`config.mk`:
```
export PLATFORM = ihp-sg13g2
export DESIGN_NAME = ins_prefetch_queue
export DESIGN_NICKNAME = d
export VERILOG_FILES = /design/src/rtl/ins_prefetch_queue.sv
export SDC_FILE = /design/constraint.sdc
export NUM_CORES = 1
export LEC_CHECK = 0
export ABC_AREA = 1
export BUFFER_PORTS_ARGS = -buffer_cell sg13g2_buf_2
export CELL_PAD_IN_SITES_DETAIL_PLACEMENT = 0
export CELL_PAD_IN_SITES_GLOBAL_PLACEMENT = 1
export CORE_MARGIN = 25
export CORE_UTILIZATION = 40
export CTS_CLUSTER_SIZE = 4
export DETAILED_ROUTE_END_ITERATION = 10
export PLACE_DENSITY_LB_ADDON = 0.2
export SYNTH_ARGS = -nofsm -noshare
export SYNTH_HDL_FRONTEND = slang
export SYNTH_SLANG_ARGS = --single-unit
```
`constraint.sdc`:
```
create_clock -name clk -period 2.7 [get_ports clk]
set_input_delay 0.81 -clock clk [delete_from_list [all_inputs] [get_ports clk]]
set_output_delay 0.81 -clock clk [all_outputs]
set_load 0.02 [all_outputs]
```
`src/rtl/ins_prefetch_queue.sv`:
```
// Instruction prefetch queue: streams bytes from a 1-cycle synchronous ROM into a
// circular buffer and presents a 3-byte decode window at pc_out.
module ins_prefetch_queue #(
    parameter int unsigned DEPTH = 8,
    parameter int unsigned AW    = 16
) (
    input  logic                       clk,
    input  logic                       rst,
    output logic                       rom_en,
    output logic [AW-1:0]              rom_addr,
    input  logic [7:0]                 rom_data,
    input  logic                       redirect,
    input  logic [AW-1:0]              redirect_pc,
    input  logic                       adv,
    input  logic [1:0]                 adv_cnt,
    output logic [7:0]                 ins0,
    output logic [7:0]                 ins1,
    output logic [7:0]                 ins2,
    output logic [AW-1:0]              pc_out,
    output logic                       win_valid,
    output logic [$clog2(DEPTH):0]     count
);

    localparam int unsigned PW = $clog2(DEPTH);
    localparam int unsigned CW = PW + 1;

    logic [7:0]    mem [DEPTH];
    logic [PW-1:0] head;
    logic [PW-1:0] tail;
    logic [AW-1:0] fetch_pc;
    logic          inflight;
    logic          push;
    logic          pop;

    // Issue only while the queue plus the outstanding read still leaves a free slot.
    always_comb begin
        rom_en   = !rst && !redirect &&
                   ((CW+1)'(count) + (CW+1)'(inflight) < (CW+1)'(DEPTH));
        rom_addr = fetch_pc;
        push     = inflight;
        pop      = adv && (adv_cnt != 2'd0) && (CW'(adv_cnt) <= count);
    end

    always_ff @(posedge clk) begin
        if (rst) begin
            head     <= '0;
            tail     <= '0;
            count    <= '0;
            fetch_pc <= '0;
            pc_out   <= '0;
            inflight <= 1'b0;
        end else if (redirect) begin
            head     <= '0;
            tail     <= '0;
            count    <= '0;
            fetch_pc <= redirect_pc;
            pc_out   <= redirect_pc;
            inflight <= 1'b0;
        end else begin
            inflight <= rom_en;
            if (rom_en) begin
                fetch_pc <= fetch_pc + AW'(1);
            end
            if (push) begin
                tail <= tail + PW'(1);
            end
            if (pop) begin
                head   <= head + PW'(adv_cnt);
                pc_out <= pc_out + AW'(adv_cnt);
            end
            count <= count + CW'(push) - (pop ? CW'(adv_cnt) : CW'(0));
        end
    end

    // Storage array carries no reset; occupancy is tracked by count alone.
    always_ff @(posedge clk) begin
        if (!rst && !redirect && push) begin
            mem[tail] <= rom_data;
        end
    end

    always_comb begin
        ins0      = (count > CW'(0)) ? mem[head]             : 8'h00;
        ins1      = (count > CW'(1)) ? mem[head + PW'(1)]    : 8'h00;
        ins2      = (count > CW'(2)) ? mem[head + PW'(2)]    : 8'h00;
        win_valid = (count >= CW'(3));
    end

endmodule

```
==> metrics.yaml, run 1 <==
grt_pass1_wl_um: 44200
yosysMostFrequentCell: "nand2_1"
start_kind: "flop"
gp_congestion: 0.523
antenna_found_initial: 0
firstDrtPassIters: 5
setup_viol: 0
yosysWarnings: 1
timing.setup.tns_ns: 0
routed_via_density: 5.97
cts_tree: "built"
overflow: 0
die_x_um: 222
hp-class: "reg2reg"
syn_area_mm2: 0.0119
switchingPower_mw: 0.843
numCtsBuffers: 17
powerDensity_mw_per_mm2: 294
dr_wl_metal3_um: 14200
dr.first_iter.drc_count: 337
end_kind: "primary output"
drc_errors: 0
clkSinkCount: 110
insertedDiodeCount: 0
dieArea_mm2: 0.0494
metal2_length_um: 14100
timing.final.crit_period_ns: 2.51
status: "finished, violations left"
insertion_delay_ns: 0.30
fin_skew_ns: 0.00324
finalWirelength_um: 29200
io_buffer_count: 91
post-route-period-util: 0.930
crit_required_ns: 1.89
p_clk_frac: 0.324
max_slew_margin: 0.799
post_drt_wl_per_cell_um: 26.6
die_y_um: 222
syn_avg_cell_area_um2: 13.9
cp_top_family: "buffers and inverters"
ant_nets: 0
tightest_slew_ns: 0.504
seqPwrFrac: 0.566
rsz0062_at_grt: "false"
synth_top_cell_by_area: "dfrbpq_1"
p_int_mw: 3.38
comb_power_share: 0.111
synthFlopType: "dfrbpq_1"
critical_path_buf_inv_count: 5
tapCellCount: 0
ys_top_cells_by_area: "dfrbpq_1 (45%), o21ai_1 (8.9%), nand2_1 (8.3%), a21oi_1 (7.6%), a22oi_1 (5.3%)"
path_max_fanout: 8
fmax_mhz: 398
ys_ff_latch: 110
hpwl_um: 23300
critPathKind: "reg2out"
drv_slew: 0
grt_pass1_vias: 6597
swShare: 0.199
drv_fanout: 1
syn_inst: 856
start_util: 0.407
wl_metal4_um: 798
critical_path.slowest_cell: "dfrbpq_1"
drive_gt1_frac: 0.117
violations: "fanout limit"
ios: 92
core_area_mm2: 0.0291
path_clk_slew_ns: 0.03
num_rows: 45
arrival_ns: 1.70
max_cap_viol_count: 0
crit_chain: "nand2_1 -> inv_2 -> buf_1 -> buf_1 -> buf_1 -> a22oi_1 -> nand3_1 -> and3_1 -> buf_2"
final_nets: 1127
root_buffer: "buf_8"
htree_levels: 4
syn_to_final_growth_pct: 21.3
synth_top_area_frac: 0.454
hold_slack_ns: 0.310
ys_top_cells_by_count: "nand2_1 (136), o21ai_1 (116), dfrbpq_1 (110)"
grt_usage: 0.0799
clockBufferDepth: 2
via_count: 6545
grt_max_degree: 17
power.total_mw: 4.23
cp_common_cell: "buf_1"
holdBufCountCts: 0
seq_area_frac_synth: 0.454
power_leakage_nw: 972
hold_viol: 0
critPathMaxStageDelay_ns: 0.26
synth.distinct_cells: 33
peakVddDrop_mv: 4.21
final timing paths:
path                            startpoint                         to  slack [ns]  cells past startpoint
setup / recovery      head[0]$_SDFFE_PP0P_                    ins2[0]        0.19                      9
hold / removal         mem[3][6]$_DFFE_PP_        mem[3][6]$_DFFE_PP_        0.31                      2
setup reg to reg  rom_addr[0]$_SDFFE_PP0P_  rom_addr[15]$_SDFFE_PP0P_        0.73                     16
hold reg to reg        mem[3][6]$_DFFE_PP_        mem[3][6]$_DFFE_PP_        0.31                      2
sequential cells by signal, summed over array words and instances (netlist names), named ones only:
signal	count
mem	64
inflight	1
tail	3
rom_addr	16
head	3
count	4
pc_out	16
per-stage QoR:
step	area, µm²	utilization	worst slack [ns]	cells
3_5_place_dp	13600	0.467	0.214	1078
4_1_cts	14400	0.493	0.0834	1097
6_report	14400	0.494	0.190	1097
2_1_floorplan	12700	-	0.136	965
5_1_grt	14400	0.494	0.0198	1097
3_3_place_gp	13600	0.467	0.235	1078
worst register-to-register path, stage delays in order, from the launching register on:
cell      delay (ns)
dfrbpq_1        0.25
nand3_1         0.15
nor2b_2         0.10
nand2_1         0.13
nor2_1          0.11
nand2_1         0.11
nor2_1          0.11
nand2_2         0.08
nor2_1          0.09
nand2_1         0.11
nor2_1          0.09
nand2_1         0.11
nor2_1          0.11
nand2_1         0.10
xnor2_1         0.08
nand2_1         0.06
a21oi_1         0.07
area by class of cell:
type                    instances  area (µm²)
inverters                      91         499
multi-input cells             599        5540
fillers                      1804       14800
clock inverters                 2        10.9
tie cells                     110         798
repair buffers                168        1400
clock buffers                  17         749
flip-flops and latches        110        5390
cells in the final DEF, fill, tap and decap left out, drive strengths merged:
| cell type | instances |
|---|---|
| dfrbpq | 110 |
| a22oi | 58 |
| nand2 | 139 |
| buf | 185 |
| xnor2 | 8 |
| nor3 | 12 |
| nand2b | 14 |
| mux2 | 8 |
| nand4 | 12 |
| nor2 | 37 |
| a21oi | 101 |
| tiehi | 110 |
| nor2b | 5 |
| or2 | 3 |
| xor2 | 5 |
| o21ai | 116 |
| nor4 | 1 |
| nand3 | 52 |
| inv | 93 |
| and2 | 3 |
| and3 | 14 |
| a221oi | 9 |
| nand3b | 2 |
routing by layer:
| metal | GRT usage | part of all wire | vias up |
|---|---|---|---|
| Metal4 | 0.00135 | 0.027 | 2 |
| Metal1 | - | - | 3393 |
| Metal5 | 0 | 0.00010 | - |
| Metal2 | 0.185 | 0.48 | 3011 |
| Metal3 | 0.138 | 0.49 | 139 |
power groups by stage:
stage | Combinational (mW) | Sequential (mW) | Clock (mW)
floorplan | 0.279 | 2.41 | 0
global placement | 0.466 | 2.41 | 0
detailed placement | 0.468 | 2.41 | 0
CTS | 0.469 | 2.39 | 1.39
global route | 0.520 | 2.40 | 1.44
finish | 0.468 | 2.39 | 1.37
kinds of logic (layout without fill, tap and decap cells):
group | Yosys count | after routing | synth area share
muxes | 8 | 8 | 0.0122
and+or+nand+nor | 294 | 294 | 0.208
DFF | 110 | 110 | 0.454
AOI/OAI and AO/OA | 284 | 284 | 0.230
other | 1 | 110 | 0.000612
buffers and inverters | 146 | 278 | 0.0784
xor gates and xnor gates | 13 | 13 | 0.0159
repair_timing:
action                                  4_1_cts  5_1_grt
endpoints found under the setup margin        0        7
setup buffers                                 0        0
gates resized for setup                       0        3
(Power assumes the default switching activity.)
==> run 2, diff against run 1 <==
- CAP_MARGIN: unset -> 20
- SETUP_SLACK_MARGIN: unset -> 0.3
==> run 2 against run 1 <==
Net effect: the flow still finishes with violations (fanout limit); clock skew increased by 0.0089 ns; fmax increased by 9.9%; flip-flop and latch count unchanged; wire length increased by 0.97%; power about the same; sequential share of layout area decreased by 0.15 points; core utilization increased by 0.20 points; cell count about the same; via count decreased by 1.1%; largest power group unchanged.
==> metrics.yaml, run 2 (synthesis results as in run 1) <==
numCtsBuffers: 17  # unchanged
comb_power_share: 0.111  # about the same
io_buffer_count: 91  # unchanged
syn_to_final_growth_pct: 21.8
drv_slew: 0  # unchanged
tapCellCount: 0  # unchanged
core_area_mm2: 0.0291  # unchanged
final_cell_mix: "nand2_1 (135), o21ai_1 (116), tiehi (110), dfrbpq_1 (109), buf_2 (102)"
grt_usage: 0.0818  # +0.00197
drc_errors: 0  # unchanged
hold_viol: 0  # unchanged
switchingPower_mw: 0.839  # -0.47%
r2r_start: "rom_addr[0]$_SDFFE_PP0P_"
clkSinkCount: 110  # unchanged
p_clk_frac: 0.323  # about the same
violations: "fanout limit"
final_core_util: 0.496  # +0.00199
hpwl_um: 23600  # +1.2%
cts_tree: "built"
holdBufCountCts: 0  # unchanged
start_kind: "input port"
max_cap_viol_count: 0  # unchanged
drive_gt1_frac: 0.132  # +0.0156
via_count: 6473  # -1.1%
end_kind: "primary output"
die_x_um: 222  # unchanged
routed_via_density: 5.91  # -1.0%
ant_nets: 0  # unchanged
timing.setup.tns_ns: 0  # unchanged
powerDensity_mw_per_mm2: 293  # -0.39%
rsz0062_at_grt: "false"
timing.final.crit_period_ns: 2.28  # -0.226 ns
path_max_fanout: 8  # unchanged
num_rows: 45  # unchanged
use_metal4: 0.000361  # -0.000993
die_y_um: 222  # unchanged
crit_start: "redirect"
grt_pass1_wl_um: 45400  # +2.6%
layout.cells.most_common: "nand2_1"
fill_cells: 1837  # +1.8%
finalWirelength_um: 29500  # +0.97%
post_drt_wl_per_cell_um: 26.9  # +1.1%
grt_pass1_vias: 6739  # +2.2%
overflow: 0  # unchanged
start_util: 0.407  # unchanged
critPathKind: "in2out"
gp_congestion: 0.528  # +1.0%
grt_max_degree: 17  # unchanged
busiest_layer: "Metal2"
fin_skew_ns: 0.0121  # +0.00886 ns
largest_register_ffs: 64  # unchanged
ios: 92  # unchanged
p_int_mw: 3.39  # +0.13%
globalRoutemetal2Util: 0.196  # +0.0106
max_slew_margin: 0.865  # +0.0661
max_flop_register: "mem"
grt_use_metal3: 0.137  # -0.000493
final_nets: 1126  # -0.089%
antenna_found_initial: 0  # unchanged
path_clk_slew_ns: 0.03  # about the same
dr.first_iter.drc_count: 341  # +1.2%
swShare: 0.198  # -0.000952
dieArea_mm2: 0.0494  # unchanged
seqPwrFrac: 0.566  # about the same
tightest_slew_ns: 0.338  # -0.166 ns
drv_fanout: 1  # unchanged
arrival_ns: 1.47  # -0.23 ns
fmax_mhz: 438  # +9.9%
htree_levels: 4  # unchanged
setup_viol: 0  # unchanged
peakVddDrop_mv: 5.59  # +33%
power.total_mw: 4.23  # about the same
crit_required_ns: 1.89  # about the same
insertion_delay_ns: 0.31  # about the same
firstDrtPassIters: 5  # unchanged
power_leakage_nw: 964  # -0.88%
clockBufferDepth: 2  # unchanged
min_from: "mem[3][0]$_DFFE_PP_"
hp-class: "reg2reg"
post-route-period-util: 0.846  # -0.0837
insertedDiodeCount: 0  # unchanged
root_buffer: "buf_8"
status: "finished, violations left"
[run 2: metal layers]
layer	wire [µm]	part of all wire	vias to the layer above
Metal1	-	-	3409
Metal2	15000	0.51	2916
Metal3	13600	0.46	144
Metal4	751	0.025	4
Metal5	15	0.00051	-
[run 2: worst paths after layout]
path	endpoint	slack, ns	cells after the start
setup / recovery	rom_en	0.42	5
hold / removal	mem[3][0]$_DFFE_PP_	0.31	2
setup reg to reg	rom_addr[15]$_SDFFE_PP0P_	0.73	16
hold reg to reg	mem[3][0]$_DFFE_PP_	0.31	2
[run 2: power groups by stage]
stage / registers (mW) / clock network, mW / logic, mW
6_report: 2.39 / 1.36 / 0.469
5_1_grt: 2.40 / 1.45 / 0.530
4_1_cts: 2.39 / 1.40 / 0.465
3_5_place_dp: 2.41 / 0 / 0.461
3_3_place_gp: 2.42 / 0 / 0.459
2_1_floorplan: 2.41 / 0 / 0.280
[run 2: what timing repair did]
item                                    CTS  global route
resized for setup                        10            12
pin swaps                                 0             5
endpoints found under the hold margin     0             0
setup buffers                             0             5
endpoints found under the setup margin   17            22
[run 2: worst max-delay path: stages]
cell and delay (ns):
buf_2 0.08, nor2_1 0.10, inv_2 0.10, nor3_2 0.22, buf_2 0.16
[run 2: final cells by class]
cell class | instances | area (µm²) | area share
tie | 110 | 798 | 0.0552
clock buffer | 17 | 749 | 0.0519
clock inverter | 2 | 10.9 | 0.000753
sequential | 110 | 5390 | 0.373
inverter | 91 | 503 | 0.0348
timing repair buffer | 167 | 1430 | 0.0988
multi-input combinational | 599 | 5570 | 0.385
[run 2: per-stage QoR]
step / setup slack (ns) / hold WS [ns] / cell area (µm²) / instances
after floorplan: 0.311 / 0.268 / 12700 / 965
after global placement: 0.342 / 0.285 / 13600 / 1072
after detailed placement: 0.311 / 0.294 / 13600 / 1072
after CTS: 0.308 / 0.304 / 14400 / 1091
after global routing: 0.298 / 0.329 / 14400 / 1096
final: 0.416 / 0.306 / 14400 / 1096
==> run 3, diff against run 2 <==
- clock period: 2.7 -> 2.35 ns (I/O delays scaled with it)
==> run 3 against run 2 <==
Net effect: register-to-register slack worse by 0.21 ns; critical path type is now reg2out; clock power grew 15%; the run still ends with fanout limit unresolved; design area grew 3.7%; core utilization increased by 1.8 points; clock skew shrank 0.0085 ns.
==> metrics.yaml, run 3 (synthesis results as in run 1) <==
grt_pass1_vias: 6682  # -0.85%
dpl.cell_count: 1081  # +0.84%
swShare: 0.199  # +0.000477
power_leakage_nw: 951  # -1.3%
tapCellCount: 0  # unchanged
holdBufCountCts: 0  # unchanged
start_kind: "flop"
final_area_mm2: 0.0150  # +3.7%
rsz0062_at_grt: "true"
critPathKind: "reg2out"
numCtsBuffers: 17  # unchanged
layout.cells.most_common: "nand2_1"
final_cell_mix: "nand2_1 (132), o21ai_1 (116), tiehi (110), dfrbpq_1 (104), a21oi_1 (97)"
ant_nets: 0  # unchanged
insertedDiodeCount: 0  # unchanged
hpwl_um: 23600  # -0.11%
grt_usage: 0.0813  # -0.000556
timing.setup.tns_ns: 0  # unchanged
max_slew_margin: 0.867  # +0.00175
drive_gt1_frac: 0.168  # +0.0356
seqPwrFrac: 0.560  # -0.006
crit_start: "head[1]$_SDFFE_PP0P_"
post_drt_wl_per_cell_um: 26.9  # about the same
switchingPower_mw: 0.976  # +16%
path_clk_slew_ns: 0.03  # about the same
overflow: 0  # unchanged
drv_slew: 0  # unchanged
hp-class: "reg2reg"
largest_register_ffs: 64  # unchanged
post-route-period-util: 0.865
arrival_ns: 1.33  # -0.14 ns
max_cap_viol_count: 0  # unchanged
place_area_mm2: 0.0137  # +0.61%
routed_via_density: 5.90  # -0.18%
powerDensity_mw_per_mm2: 328  # +12%
p_clk_frac: 0.319  # -0.004
final_cells: 1120  # +2.2%
comb_power_share: 0.120  # +0.009
finalWirelength_um: 30100  # +2.1%
path_max_fanout: 8  # unchanged
clkSinkCount: 110  # unchanged
drc_errors: 0  # unchanged
dieArea_mm2: 0.0494  # unchanged
final_nets: 1150  # +2.1%
ios: 92  # unchanged
drv_fanout: 1  # unchanged
core_area_mm2: 0.0291  # unchanged
end_kind: "primary output"
antenna_found_initial: 0  # unchanged
grt_max_degree: 17  # unchanged
p_int_mw: 3.93  # +16%
tightest_slew_ns: 0.334  # -0.00439 ns
die_y_um: 222  # unchanged
fmax_mhz: 492
die_x_um: 222  # unchanged
timing.final.crit_period_ns: 2.03
clockBufferDepth: 2  # unchanged
insertion_delay_ns: 0.30  # about the same
r2r_start: "rom_addr[1]$_SDFFE_PP0P_"
root_buffer: "buf_8"
status: "finished, violations left"
hold_viol: 0  # unchanged
via_count: 6603  # +2.0%
syn_to_final_growth_pct: 26.3
firstDrtPassIters: 5  # unchanged
grt_pass1_wl_um: 45000  # -0.73%
setup_viol: 0  # unchanged
cts_tree: "built"
peakVddDrop_mv: 5.07  # -9.3%
max_flop_register: "mem"
io_buffer_count: 91  # unchanged
num_rows: 45  # unchanged
gp_congestion: 0.535  # +1.2%
violations: "fanout limit"
min_from: "mem[3][6]$_DFFE_PP_"
crit_required_ns: 1.64  # -0.25 ns
htree_levels: 4  # unchanged
start_util: 0.407  # unchanged
fin_skew_ns: 0.00356  # -0.00854 ns
dr.first_iter.drc_count: 338  # -0.88%
-- run 3: cell types whose count changed in the layout (fill, tap and decap cells not counted), sizes merged --
cell  change
buf      +24
-- run 3: per-layer routing --
metal   GRT usage  vias to the layer above  wire length, µm
Metal1          -                     3447                -
Metal3      0.138                      151            14200
Metal5          0                        -               32
Metal4          0                        4              997
Metal2      0.192                     3001            14900
-- run 3: path summary, 6_finish.rpt --
path                               end  slack (ns)  cells after the start
min reg2reg        mem[3][6]$_DFFE_PP_        0.30                      2
max reg2reg  rom_addr[15]$_SDFFE_PP0P_        0.52                     16
max                            ins1[0]        0.32                      8
min                mem[3][6]$_DFFE_PP_        0.30                      2
-- run 3: cell type report --
class                      count  area [µm²]
inverter                      91         521
sequential                   110        5400
timing repair buffer         191        1910
multi-input combinational    599        5600
clock buffer                  17         749
tie                          110         798
fill                        1754       14200
clock inverter                 2        10.9
-- run 3: power by group through the flow --
| stage | sequential [mW] | combinational [mW] | clock [mW] |
|---|---|---|---|
| 4_1_cts | 2.75 | 0.566 | 1.60 |
| 5_1_grt | 2.76 | 0.657 | 1.66 |
| 2_1_floorplan | 2.77 | 0.324 | 0 |
| 6_report | 2.75 | 0.591 | 1.57 |
| 3_5_place_dp | 2.77 | 0.544 | 0 |
| 3_3_place_gp | 2.77 | 0.539 | 0 |
-- run 3: metrics by stage --
step | worst slack [ns] | hold slack (ns) | total power, mW | utilization
2_1_floorplan | 0.223 | 0.268 | 3.09 | -
3_3_place_gp | 0.165 | 0.284 | 3.31 | 0.469
3_5_place_dp | 0.132 | 0.293 | 3.32 | 0.469
4_1_cts | 0.285 | 0.303 | 4.92 | 0.503
5_1_grt | 0.210 | 0.324 | 5.08 | 0.514
6_report | 0.317 | 0.297 | 4.91 | 0.514
-- run 3: timing repair --
action                                 in CTS  in global routing
endpoints found under the hold margin       0                  0
pin swaps                                   6                 14
setup buffers                               8                 12
setup endpoints to repair                  25                 28
gates resized for setup                    50                 43
-- run 3: critical path, stage by stage, from the launching register on --
cell and delay [ns]:
dfrbpq_2 0.23, inv_1 0.06, nor2_1 0.08, buf_2 0.13, buf_4 0.13, a22oi_1 0.10, nand3_1 0.06, and3_1 0.14
buf_2 0.11
